===== src/rtl/alu_pkg.sv =====
// Shared types for the sequential ALU: opcode and FSM state encodings plus
// a helper that tells whether an opcode needs the iterative mul/div unit.
package alu_pkg;

  typedef enum logic [3:0] {
    OP_ADD  = 4'b0000,
    OP_SUB  = 4'b0001,
    OP_AND  = 4'b0010,
    OP_OR   = 4'b0011,
    OP_XOR  = 4'b0100,
    OP_SLT  = 4'b0101,
    OP_SLTU = 4'b0110,
    OP_MUL  = 4'b1000,
    OP_DIVU = 4'b1010,
    OP_REMU = 4'b1011
  } alu_op_e;

  typedef enum logic [1:0] {
    ST_IDLE = 2'd0,
    ST_MUL  = 2'd1,
    ST_DIV  = 2'd2,
    ST_DONE = 2'd3
  } state_e;

  function automatic logic is_multicycle(input logic [3:0] op);
    return (op == OP_MUL) || (op == OP_DIVU) || (op == OP_REMU);
  endfunction

endpackage


===== src/rtl/alu_adder.sv =====
// Parametrised ripple adder with carry-in and carry-out.
// Ports: a, b (DATA_W operands), cin (carry in) -> sum (DATA_W), cout.
module alu_adder #(
  parameter int DATA_W = 32
) (
  input  logic [DATA_W-1:0] a,
  input  logic [DATA_W-1:0] b,
  input  logic              cin,
  output logic [DATA_W-1:0] sum,
  output logic              cout
);

  assign {cout, sum} = {1'b0, a} + {1'b0, b} + {{DATA_W{1'b0}}, cin};

endmodule


===== src/rtl/muldiv_iter.sv =====
// Iterative unsigned multiplier / restoring divider, one bit per cycle.
// Ports:
//   clk, rst        clock, synchronous active-high reset
//   start           latch a/b and begin DATA_W iterations
//   is_div          1: divide, 0: multiply (sampled with start)
//   a, b            operands (multiplier/multiplicand or dividend/divisor)
//   done            one-cycle pulse after the last iteration
//   product_lo      low DATA_W bits of a*b
//   quotient        a / b  (all ones when b == 0)
//   remainder       a % b  (a when b == 0)
module muldiv_iter
  import alu_pkg::*;
#(
  parameter int DATA_W = 32
) (
  input  logic              clk,
  input  logic              rst,
  input  logic              start,
  input  logic              is_div,
  input  logic [DATA_W-1:0] a,
  input  logic [DATA_W-1:0] b,
  output logic              done,
  output logic [DATA_W-1:0] product_lo,
  output logic [DATA_W-1:0] quotient,
  output logic [DATA_W-1:0] remainder
);

  localparam int CNT_W = $clog2(DATA_W);
  localparam logic [CNT_W-1:0] CNT_LAST = CNT_W'(DATA_W - 1);

  logic              busy_q;
  logic              done_q;
  logic              is_div_q;
  logic [CNT_W-1:0]  cnt_q;
  // opa: multiplier shifting right (mul) / dividend shifting out, quotient in (div)
  // opb: multiplicand shifting left (mul) / divisor (div)
  // acc: product accumulator (mul) / partial remainder (div)
  logic [DATA_W-1:0] opa_q;
  logic [DATA_W-1:0] opb_q;
  logic [DATA_W-1:0] acc_q;

  logic [DATA_W:0]   rem_shift;
  logic [DATA_W:0]   rem_diff;
  logic              take;
  logic [DATA_W-1:0] rem_next;

  // A zero divisor always "fits", which yields an all-ones quotient and a
  // remainder equal to the dividend without any special casing.
  assign rem_shift = {acc_q, opa_q[DATA_W-1]};
  assign rem_diff  = rem_shift - {1'b0, opb_q};
  assign take      = (rem_shift >= {1'b0, opb_q});
  assign rem_next  = take ? rem_diff[DATA_W-1:0] : rem_shift[DATA_W-1:0];

  always_ff @(posedge clk) begin
    if (rst) begin
      busy_q   <= 1'b0;
      done_q   <= 1'b0;
      is_div_q <= 1'b0;
      cnt_q    <= '0;
      opa_q    <= '0;
      opb_q    <= '0;
      acc_q    <= '0;
    end else begin
      done_q <= 1'b0;
      if (start) begin
        busy_q   <= 1'b1;
        is_div_q <= is_div;
        cnt_q    <= '0;
        opa_q    <= a;
        opb_q    <= b;
        acc_q    <= '0;
      end else if (busy_q) begin
        if (is_div_q) begin
          opa_q <= {opa_q[DATA_W-2:0], take};
          acc_q <= rem_next;
        end else begin
          if (opa_q[0]) begin
            acc_q <= acc_q + opb_q;
          end
          opa_q <= opa_q >> 1;
          opb_q <= opb_q << 1;
        end
        cnt_q <= cnt_q + 1'b1;
        if (cnt_q == CNT_LAST) begin
          busy_q <= 1'b0;
          done_q <= 1'b1;
        end
      end
    end
  end

  assign done       = done_q;
  assign product_lo = acc_q;
  assign quotient   = opa_q;
  assign remainder  = acc_q;

endmodule


===== src/rtl/seq_alu.sv =====
// Multi-cycle ALU with valid/ready handshake and registered result + NZCV.
// Ports:
//   clk, reset              clock, synchronous active-high reset
//   in_valid / in_ready     operation request / accept (ready only in IDLE)
//   a, b, control           operands and 4-bit opcode, latched on accept
//   out_valid / out_ready   result available (DONE) / consumer accepts
//   result, z, n, c, v      registered result and flags, stable in DONE
// Single-cycle ops spend one cycle with operands latched (in_ready low) before
// the result is registered; mul/div run DATA_W iterations in muldiv_iter.
module seq_alu
  import alu_pkg::*;
#(
  parameter int DATA_W = 32
) (
  input  logic              clk,
  input  logic              reset,
  input  logic              in_valid,
  output logic              in_ready,
  input  logic [DATA_W-1:0] a,
  input  logic [DATA_W-1:0] b,
  input  logic [3:0]        control,
  output logic              out_valid,
  input  logic              out_ready,
  output logic [DATA_W-1:0] result,
  output logic              z,
  output logic              n,
  output logic              c,
  output logic              v
);

  state_e            state_q, state_d;
  logic              pend_q, pend_d;
  logic [DATA_W-1:0] a_q, b_q;
  logic [3:0]        op_q;
  logic [DATA_W-1:0] result_q, result_d;
  logic              z_q, z_d, n_q, n_d, c_q, c_d, v_q, v_d;

  logic              accept;
  logic              md_start;
  logic              md_done;
  logic [DATA_W-1:0] md_prod, md_quo, md_rem, md_res;

  logic              sub_en;
  logic [DATA_W-1:0] add_b, sum;
  logic              cout, ovf;
  logic [DATA_W-1:0] alu_res;
  logic              alu_c, alu_v;

  logic              load;
  logic [DATA_W-1:0] load_val;
  logic              load_c, load_v;

  assign in_ready  = (state_q == ST_IDLE) && !pend_q;
  assign out_valid = (state_q == ST_DONE);
  assign accept    = in_valid && in_ready;
  assign md_start  = accept && is_multicycle(control);

  muldiv_iter #(.DATA_W(DATA_W)) u_muldiv (
    .clk        (clk),
    .rst        (reset),
    .start      (md_start),
    .is_div     (control != OP_MUL),
    .a          (a),
    .b          (b),
    .done       (md_done),
    .product_lo (md_prod),
    .quotient   (md_quo),
    .remainder  (md_rem)
  );

  always_comb begin
    md_res = md_quo;
    if (op_q == OP_MUL) begin
      md_res = md_prod;
    end else if (op_q == OP_REMU) begin
      md_res = md_rem;
    end
  end

  // Single adder: subtraction and both compares use a + ~b + 1.
  assign sub_en = (op_q == OP_SUB) || (op_q == OP_SLT) || (op_q == OP_SLTU);
  assign add_b  = sub_en ? ~b_q : b_q;

  alu_adder #(.DATA_W(DATA_W)) u_add (
    .a    (a_q),
    .b    (add_b),
    .cin  (sub_en),
    .sum  (sum),
    .cout (cout)
  );

  assign ovf = (a_q[DATA_W-1] == add_b[DATA_W-1]) && (sum[DATA_W-1] != a_q[DATA_W-1]);

  always_comb begin
    alu_res = '0;
    alu_c   = 1'b0;
    alu_v   = 1'b0;
    case (op_q)
      OP_ADD, OP_SUB: begin
        alu_res = sum;
        alu_c   = cout;
        alu_v   = ovf;
      end
      OP_AND:  alu_res = a_q & b_q;
      OP_OR:   alu_res = a_q | b_q;
      OP_XOR:  alu_res = a_q ^ b_q;
      OP_SLT:  alu_res = {{(DATA_W-1){1'b0}}, ovf ^ sum[DATA_W-1]};
      OP_SLTU: alu_res = {{(DATA_W-1){1'b0}}, ~cout};
      default: alu_res = '0;
    endcase
  end

  always_comb begin
    state_d  = state_q;
    pend_d   = pend_q;
    result_d = result_q;
    z_d      = z_q;
    n_d      = n_q;
    c_d      = c_q;
    v_d      = v_q;
    load     = 1'b0;
    load_val = '0;
    load_c   = 1'b0;
    load_v   = 1'b0;
    case (state_q)
      ST_IDLE: begin
        if (pend_q) begin
          pend_d   = 1'b0;
          state_d  = ST_DONE;
          load     = 1'b1;
          load_val = alu_res;
          load_c   = alu_c;
          load_v   = alu_v;
        end else if (accept) begin
          if (is_multicycle(control)) begin
            state_d = (control == OP_MUL) ? ST_MUL : ST_DIV;
          end else begin
            pend_d = 1'b1;
          end
        end
      end
      ST_MUL, ST_DIV: begin
        if (md_done) begin
          state_d  = ST_DONE;
          load     = 1'b1;
          load_val = md_res;
        end
      end
      ST_DONE: begin
        if (out_ready) begin
          state_d = ST_IDLE;
        end
      end
      default: state_d = ST_IDLE;
    endcase
    if (load) begin
      result_d = load_val;
      z_d      = (load_val == '0);
      n_d      = load_val[DATA_W-1];
      c_d      = load_c;
      v_d      = load_v;
    end
  end

  always_ff @(posedge clk) begin
    if (reset) begin
      state_q  <= ST_IDLE;
      pend_q   <= 1'b0;
      a_q      <= '0;
      b_q      <= '0;
      op_q     <= '0;
      result_q <= '0;
      z_q      <= 1'b0;
      n_q      <= 1'b0;
      c_q      <= 1'b0;
      v_q      <= 1'b0;
    end else begin
      state_q  <= state_d;
      pend_q   <= pend_d;
      result_q <= result_d;
      z_q      <= z_d;
      n_q      <= n_d;
      c_q      <= c_d;
      v_q      <= v_d;
      if (accept) begin
        a_q  <= a;
        b_q  <= b;
        op_q <= control;
      end
    end
  end

  assign result = result_q;
  assign z      = z_q;
  assign n      = n_q;
  assign c      = c_q;
  assign v      = v_q;

endmodule

===== config.mk =====
export PLATFORM = ihp-sg13g2
export DESIGN_NAME = seq_alu
export DESIGN_NICKNAME = d
export VERILOG_FILES = /design/src/rtl/alu_pkg.sv /design/src/rtl/alu_adder.sv /design/src/rtl/muldiv_iter.sv /design/src/rtl/seq_alu.sv
export SDC_FILE = /design/constraint.sdc
export NUM_CORES = 1
export LEC_CHECK = 0
export BUFFER_PORTS_ARGS = -buffer_cell sg13g2_buf_4
export CORE_AREA = 25 25 305 308
export DETAILED_ROUTE_END_ITERATION = 8
export DIE_AREA = 0 0 330 333
export HOLD_SLACK_MARGIN = 0.03
export SLEW_MARGIN = 5
export SYNTH_ARGS = -nofsm -noshare
export SYNTH_HDL_FRONTEND = slang
export SYNTH_SLANG_ARGS = --single-unit

===== constraint.sdc =====
create_clock -name clk -period 3 [get_ports clk]
set_clock_uncertainty 0.15 [all_clocks]
set_input_delay 0 -clock clk [delete_from_list [all_inputs] [get_ports clk]]
set_output_delay 0 -clock clk [all_outputs]
set_load 0.03 [all_outputs]

==> impl_metrics.json, run 1 <==
{
  "initial_core_util_pct": 44.7,
  "core_mm2": 0.0781,
  "r2r_cells": 24,
  "wl_per_cell_um": 26.2,
  "hold_viol": 0,
  "leakage_uw": 2.39,
  "rows": 74,
  "hpwl_um": 74600,
  "min_path_type": "reg2reg",
  "hold_path_depth": 2,
  "crit_arrival_ps": 3400,
  "fin_crit_sh_pct": 114,
  "viasPerCell": 6.18,
  "synth_area_mm2": 0.0349,
  "via_count": 22300,
  "route.detailed.drc": 0,
  "cts_tree": "built",
  "cts_buffer_depth": 3,
  "clock_sinks": 210,
  "max-vdd-ir-drop_mv": 16.2,
  "synth_common_cells": "nand2_1 (455), a21oi_1 (408), buf_1 (256)",
  "antenna_found_initial": 0,
  "syn_area_per_cell_um2": 12.3,
  "grt_pass1_vias": 21300,
  "status": "complete, but fails checks",
  "tns_ps": -4600,
  "violations": "setup timing",
  "max-slew-margin-rel_pct": 72.4,
  "yosysMostFrequentCell": "nand2_1",
  "n_tap_cell": 0,
  "yosys.area.top_type": "dfrbpq_1",
  "die_area_mm2": 0.110,
  "synthCells": 2844,
  "drt_iter0_markers": 1755,
  "ys_ff_latch": 210,
  "crit_fanout": 8,
  "die_h_um": 333,
  "ant_nets": 0,
  "area_growth_pct": 24.4,
  "synth_ff_type": "dfrbpq_1",
  "yosysUniqueCellTypes": 38,
  "final-setup-viol-count": 41,
  "cp.required_ps": 2980,
  "clkTransAtPathRegs_ps": 30,
  "gp_congestion": 0.527,
  "grt_util_all_layers_pct": 11.1,
  "rsz0062_at_grt": "yes",
  "drive_gt1_share_pct": 8.45,
  "fillers": 4524,
  "nNetsFinal": 3683,
  "crit_type": "reg2reg",
  "worstSetupStartpointType": "flop",
  "die_x_um": 330,
  "ctsRootBufferMaster": "buf_16",
  "max_cap_viol_count": 0,
  "tightest_slew_ps": 693,
  "numCtsBuffers": 32,
  "grt_max_degree": 9,
  "finalWirelength_um": 94500,
  "ios": 110,
  "fmax_ghz": 0.292,
  "total_power_uw": 8770,
  "period_minus_slack_ps": 3420,
  "drv_fanout": 0,
  "antennaDiodeCount": 0,
  "clock_latency_ps": 270,
  "io_buffers": 109,
  "grt_pass1_wl_um": 146000,
  "setup_ws_ps": -422,
  "htree_levels": 2,
  "ys_seq_area_share_pct": 29.4,
  "powerDensity_mw_per_mm2": 202,
  "worst_setup_path_end_kind": "flop",
  "dr.pass1.iters": 5,
  "drv_slew": 0,
  "synth_top_area_share_pct": 29.4,
  "yosysWarningCount": 1,
  "synth_area_leaders": "dfrbpq_1 (29%), a21oi_1 (11%), nand2_1 (9.5%), xnor2_1 (6.9%), buf_1 (5.3%)",
  "gr-total-overflow": 0
}
registers in the layout (all words and copies together) (netlist names), 2 cells and up:
name                 cells
a_q                     32
b_q                     32
result                  32
u_muldiv.opb_q          32
u_muldiv.product_lo     32
u_muldiv.quotient       32
u_muldiv.cnt_q           5
op_q                     4
state_q                  2
worst paths after layout:
path | slack (ps) | end | start
setup / recovery | -420 | z$_SDFFE_PP0P_ | op_q[0]$_SDFFE_PP0P_
hold / removal | 150 | result[0]$_SDFFE_PP0P_ | result[0]$_SDFFE_PP0P_
setup reg to reg | -420 | z$_SDFFE_PP0P_ | op_q[0]$_SDFFE_PP0P_
hold reg to reg | 150 | result[0]$_SDFFE_PP0P_ | result[0]$_SDFFE_PP0P_
cell usage in the layout, fill, tap and decap left out, types with 77 or more instances in the layout:
master	instances
buf_1	610
nand2_1	447
a21oi_1	388
nor2_1	242
tiehi	210
dfrbpq_1	204
o21ai_1	203
xnor2_1	167
buf_4	119
inv_1	100
nand3_1	99
and2_1	77
metal layers:
| metal | global-route usage, % | routed length [µm] |
|---|---|---|
| Metal2 | 27.6 | 46900 |
| Metal4 | 0.795 | 7160 |
| Metal5 | 0.0565 | 414 |
| Metal3 | 17.0 | 40100 |
layout make-up:
cell class | instances | area, µm² | share of cell area (%)
clock buffers | 34 | 1540 | 3.55
repair buffers | 868 | 8270 | 19.0
tie cells | 210 | 1520 | 3.51
inverters | 102 | 559 | 1.29
flip-flops and latches | 210 | 10300 | 23.7
multi-input cells | 2187 | 21300 | 48.9
what timing repair did:
action                                  4_1_cts  5_1_grt
pin swaps                                    68       77
hold endpoints to repair                    136        0
endpoints found under the setup margin       43       48
hold buffers                                 73        0
resized for setup                            53       73
setup buffers                               125       24
per-stage QoR:
stage               setup slack [ps]  hold WS (ps)  utilization, %  area (µm²)  std cells
floorplan                      -23.5         -63.4               -       36500       3053
global placement                -348          30.8            50.1       39100       3378
detailed placement              -443          34.5            50.1       39100       3378
CTS                             -296          93.7            55.1       43100       3606
global route                    -677           119            55.6       43500       3611
finish                          -422           146            55.6       43500       3611
logic make-up (layout without fill, tap and decap cells):
group	count (synthesis)	count (layout)	share of synthesized area (%)
AND/OR/NAND/NOR	1166	1166	27.7
AO/OA/AOI/OAI	797	797	22.7
buffers and inverters	446	1004	10.6
flip-flops	210	210	29.4
XOR/XNOR	194	194	8.06
multiplexers	30	30	1.56
other	1	210	0.0208
power by group:
part           internal, µW  switching (µW)  total, µW
clock network          1650             916       2570
logic                   895            1180       2080
registers              4010             116       4130
total                  6560            2220       8770
critical path, cell delays in order, from the launching register on:
cell and delay, ps:
dfrbpq_1 170, nand3b_1 130, buf_1 100, buf_2 90, a21oi_2 110, buf_8 120, xnor2_1 110, a221oi_1 270
and3_1 190, a221oi_1 70, buf_2 120, nand4_1 60, nand4_1 110, buf_2 110, o21ai_1 100, buf_2 120
o21ai_1 80, or2_1 130, xnor2_1 100, a221oi_1 170, buf_2 130, nand4_1 180, nor4_2 160, nand3_1 110
o21ai_1 110
No activity file was read; power rests on OpenSTA's default activity.
==> run 2, diff against run 1 <==
--- a/config.mk
+++ b/config.mk
@@ -9,7 +9,9 @@
 export CORE_AREA = 25 25 305 308
 export DETAILED_ROUTE_END_ITERATION = 8
 export DIE_AREA = 0 0 330 333
+export GPL_ROUTABILITY_DRIVEN = 0
 export HOLD_SLACK_MARGIN = 0.03
+export SETUP_SLACK_MARGIN = 0.3
 export SLEW_MARGIN = 5
 export SYNTH_ARGS = -nofsm -noshare
 export SYNTH_HDL_FRONTEND = slang
==> run 2 against run 1 <==
Net effect:
- the run still ends with setup timing unresolved
- sequential power hardly changed
- combinational power rose by 2%
- sequential share of layout area increased by 0.053 points
- die area unchanged
- total power increased by 0.61%
- fmax fell by 2.5%
- critical path type unchanged
- worst hold slack improved by 3.6 ps
- first-iteration DRC count shrank 12%
- global-route usage decreased by 0.24 points
- clock power is essentially flat
- largest cell class unchanged
- design area shrank 0.17%
==> impl_metrics.json, run 2 (synthesis gave the netlist of run 1 again) <==
{
  "status": "complete, but fails checks",
  "violations": "setup timing",
  "ff_latch_area_mm2": 0.0103,
  "place_inst": 3360,
  "max_cap_viol_count": 0,
  "core_mm2": 0.0781,
  "period_minus_slack_ps": 3510,
  "cts_tree": "built",
  "combPwrFrac_pct": 24.1,
  "leakage_uw": 2.40,
  "drv_slew": 0,
  "min_path_type": "reg2reg",
  "crit_fanout": 6,
  "tns_ps": -6160,
  "cp.depth": 34,
  "clkPwrFrac_pct": 29.1,
  "worstSetupStartpointType": "flop",
  "finalWirelength_um": 93600,
  "grt_pass1_vias": 21000,
  "tightest_slew_ps": 582,
  "area_growth_pct": 24.2,
  "final_common_cell": "buf_1",
  "max-vdd-ir-drop_mv": 7.42,
  "wl_per_cell_um": 26.2,
  "dr.pass1.iters": 5,
  "die_h_um": 333,
  "cp.required_ps": 2990,
  "crit_type": "reg2reg",
  "drive_gt1_share_pct": 8.81,
  "viasPerCell": 6.14,
  "crit_family": "buffers and inverters",
  "crit_arrival_ps": 3500,
  "fmax_ghz": 0.285,
  "n_tap_cell": 0,
  "htree_levels": 2,
  "crit_path_top_delay_cell": "a221oi_1",
  "gr-total-overflow": 0,
  "cpMostUsedCell": "buf_1",
  "share_seq_of_total_power_pct": 46.9,
  "nNetsFinal": 3648,
  "cp.buffers_inverters": 24,
  "p_sw_uw": 2230,
  "grt_max_degree": 9,
  "netSwitchingFraction_pct": 25.3,
  "hpwl_um": 74400,
  "r2r_cells": 34,
  "whs_ps": 150,
  "fillers": 4500,
  "antenna_found_initial": 0,
  "grt_pass1_wl_um": 142000,
  "ios": 110,
  "antennaDiodeCount": 0,
  "drv_fanout": 0,
  "worst_setup_path_end_kind": "flop",
  "ant_nets": 0,
  "fin_crit_sh_pct": 117,
  "cts_buffer_depth": 3,
  "final_core_util_pct": 55.5,
  "io_buffers": 109,
  "hold_path_depth": 2,
  "rsz0062_at_grt": "yes",
  "numCtsBuffers": 32,
  "fin_cells": 3576,
  "layout_common_cells": "buf_1 (567), nand2_1 (443), a21oi_1 (388), nor2_1 (242), tiehi (210)",
  "p_int_uw": 6600,
  "drt_iter0_markers": 1549,
  "powerDensity_mw_per_mm2": 203,
  "final-setup-viol-count": 45,
  "clkTransAtPathRegs_ps": 30,
  "multi_input_area_mm2": 0.0213,
  "ctsRootBufferMaster": "buf_16",
  "grt_util_all_layers_pct": 10.9,
  "route.detailed.drc": 0,
  "max-slew-margin-rel_pct": 76.8,
  "initial_core_util_pct": 44.7,
  "hold_viol": 0,
  "total_power_uw": 8830,
  "setup_ws_ps": -508,
  "die_area_mm2": 0.110,
  "die_x_um": 330,
  "cpPeakStageDelay_ps": 190,
  "via_count": 22000,
  "clock_sinks": 210,
  "rows": 74,
  "clock_latency_ps": 270
}
run 2: changes by cell type in the layout (fill, tap and decap cells not counted), sizes merged:
| cell | before | now |
|---|---|---|
| buf | 829 | 791 |
| dlygate4sd3 | 73 | 76 |
run 2: per-layer routing:
layer	wire length [µm]	global-route usage [%]	vias up	part of all wire, %
Metal5	169	0.0314	-	0.18
Metal4	7110	0.972	8	7.6
Metal3	40400	17.1	1039	43
Metal2	45900	26.4	9890	49
Metal1	-	-	11000	-
run 2: area by class of cell:
| cell class | count | share of cell area [%] |
|---|---|---|
| Multi-Input combinational cell | 2187 | 49.1 |
| Sequential cell | 210 | 23.7 |
| Timing Repair Buffer | 833 | 18.8 |
| Clock buffer | 34 | 3.55 |
| Tie cell | 210 | 3.51 |
| Inverter | 102 | 1.28 |
run 2: worst reg2reg max path, delay by kind of cell (launching register included):
kind | cells | stage delay [ps]
AOI/OAI and AO/OA | 7 | 840
buffers and inverters | 24 | 1880
DFF | 1 | 180
and+or+nand+nor | 2 | 230
xor gates and xnor gates | 1 | 120
run 2: path summary, 6_finish.rpt:
path                                         startpoint                      end  slack (ps)
worst max register to register     op_q[0]$_SDFFE_PP0P_  result[16]$_SDFFE_PP0P_        -510
worst min register to register  result[26]$_SDFFE_PP0P_  result[26]$_SDFFE_PP0P_         150
worst max-delay path               op_q[0]$_SDFFE_PP0P_  result[16]$_SDFFE_PP0P_        -510
worst min-delay path            result[26]$_SDFFE_PP0P_  result[26]$_SDFFE_PP0P_         150
run 2: stage by stage:
stage | worst slack [ps] | cell area, µm²
finish | -508 | 43400
global route | -702 | 43400
CTS | -236 | 42900
detailed placement | -395 | 39100
global placement | -299 | 39100
floorplan | -5.13 | 36600
run 2: what timing repair did:
action | in CTS | in global routing
endpoints found under the setup margin | 50 | 56
hold buffers | 76 | 0
gates resized for setup | 75 | 49
endpoints found under the hold margin | 151 | 0
setup buffers | 75 | 31
pin swaps | 84 | 64
run 2: power groups by stage:
stage | Sequential, µW | Clock (µW) | Combinational (µW)
final | 4140 | 2570 | 2130
after global routing | 4150 | 2690 | 2320
after CTS | 4130 | 2590 | 2030
after detailed placement | 4160 | 0 | 1840
after global placement | 4160 | 0 | 1810
after floorplan | 4100 | 0 | 1350
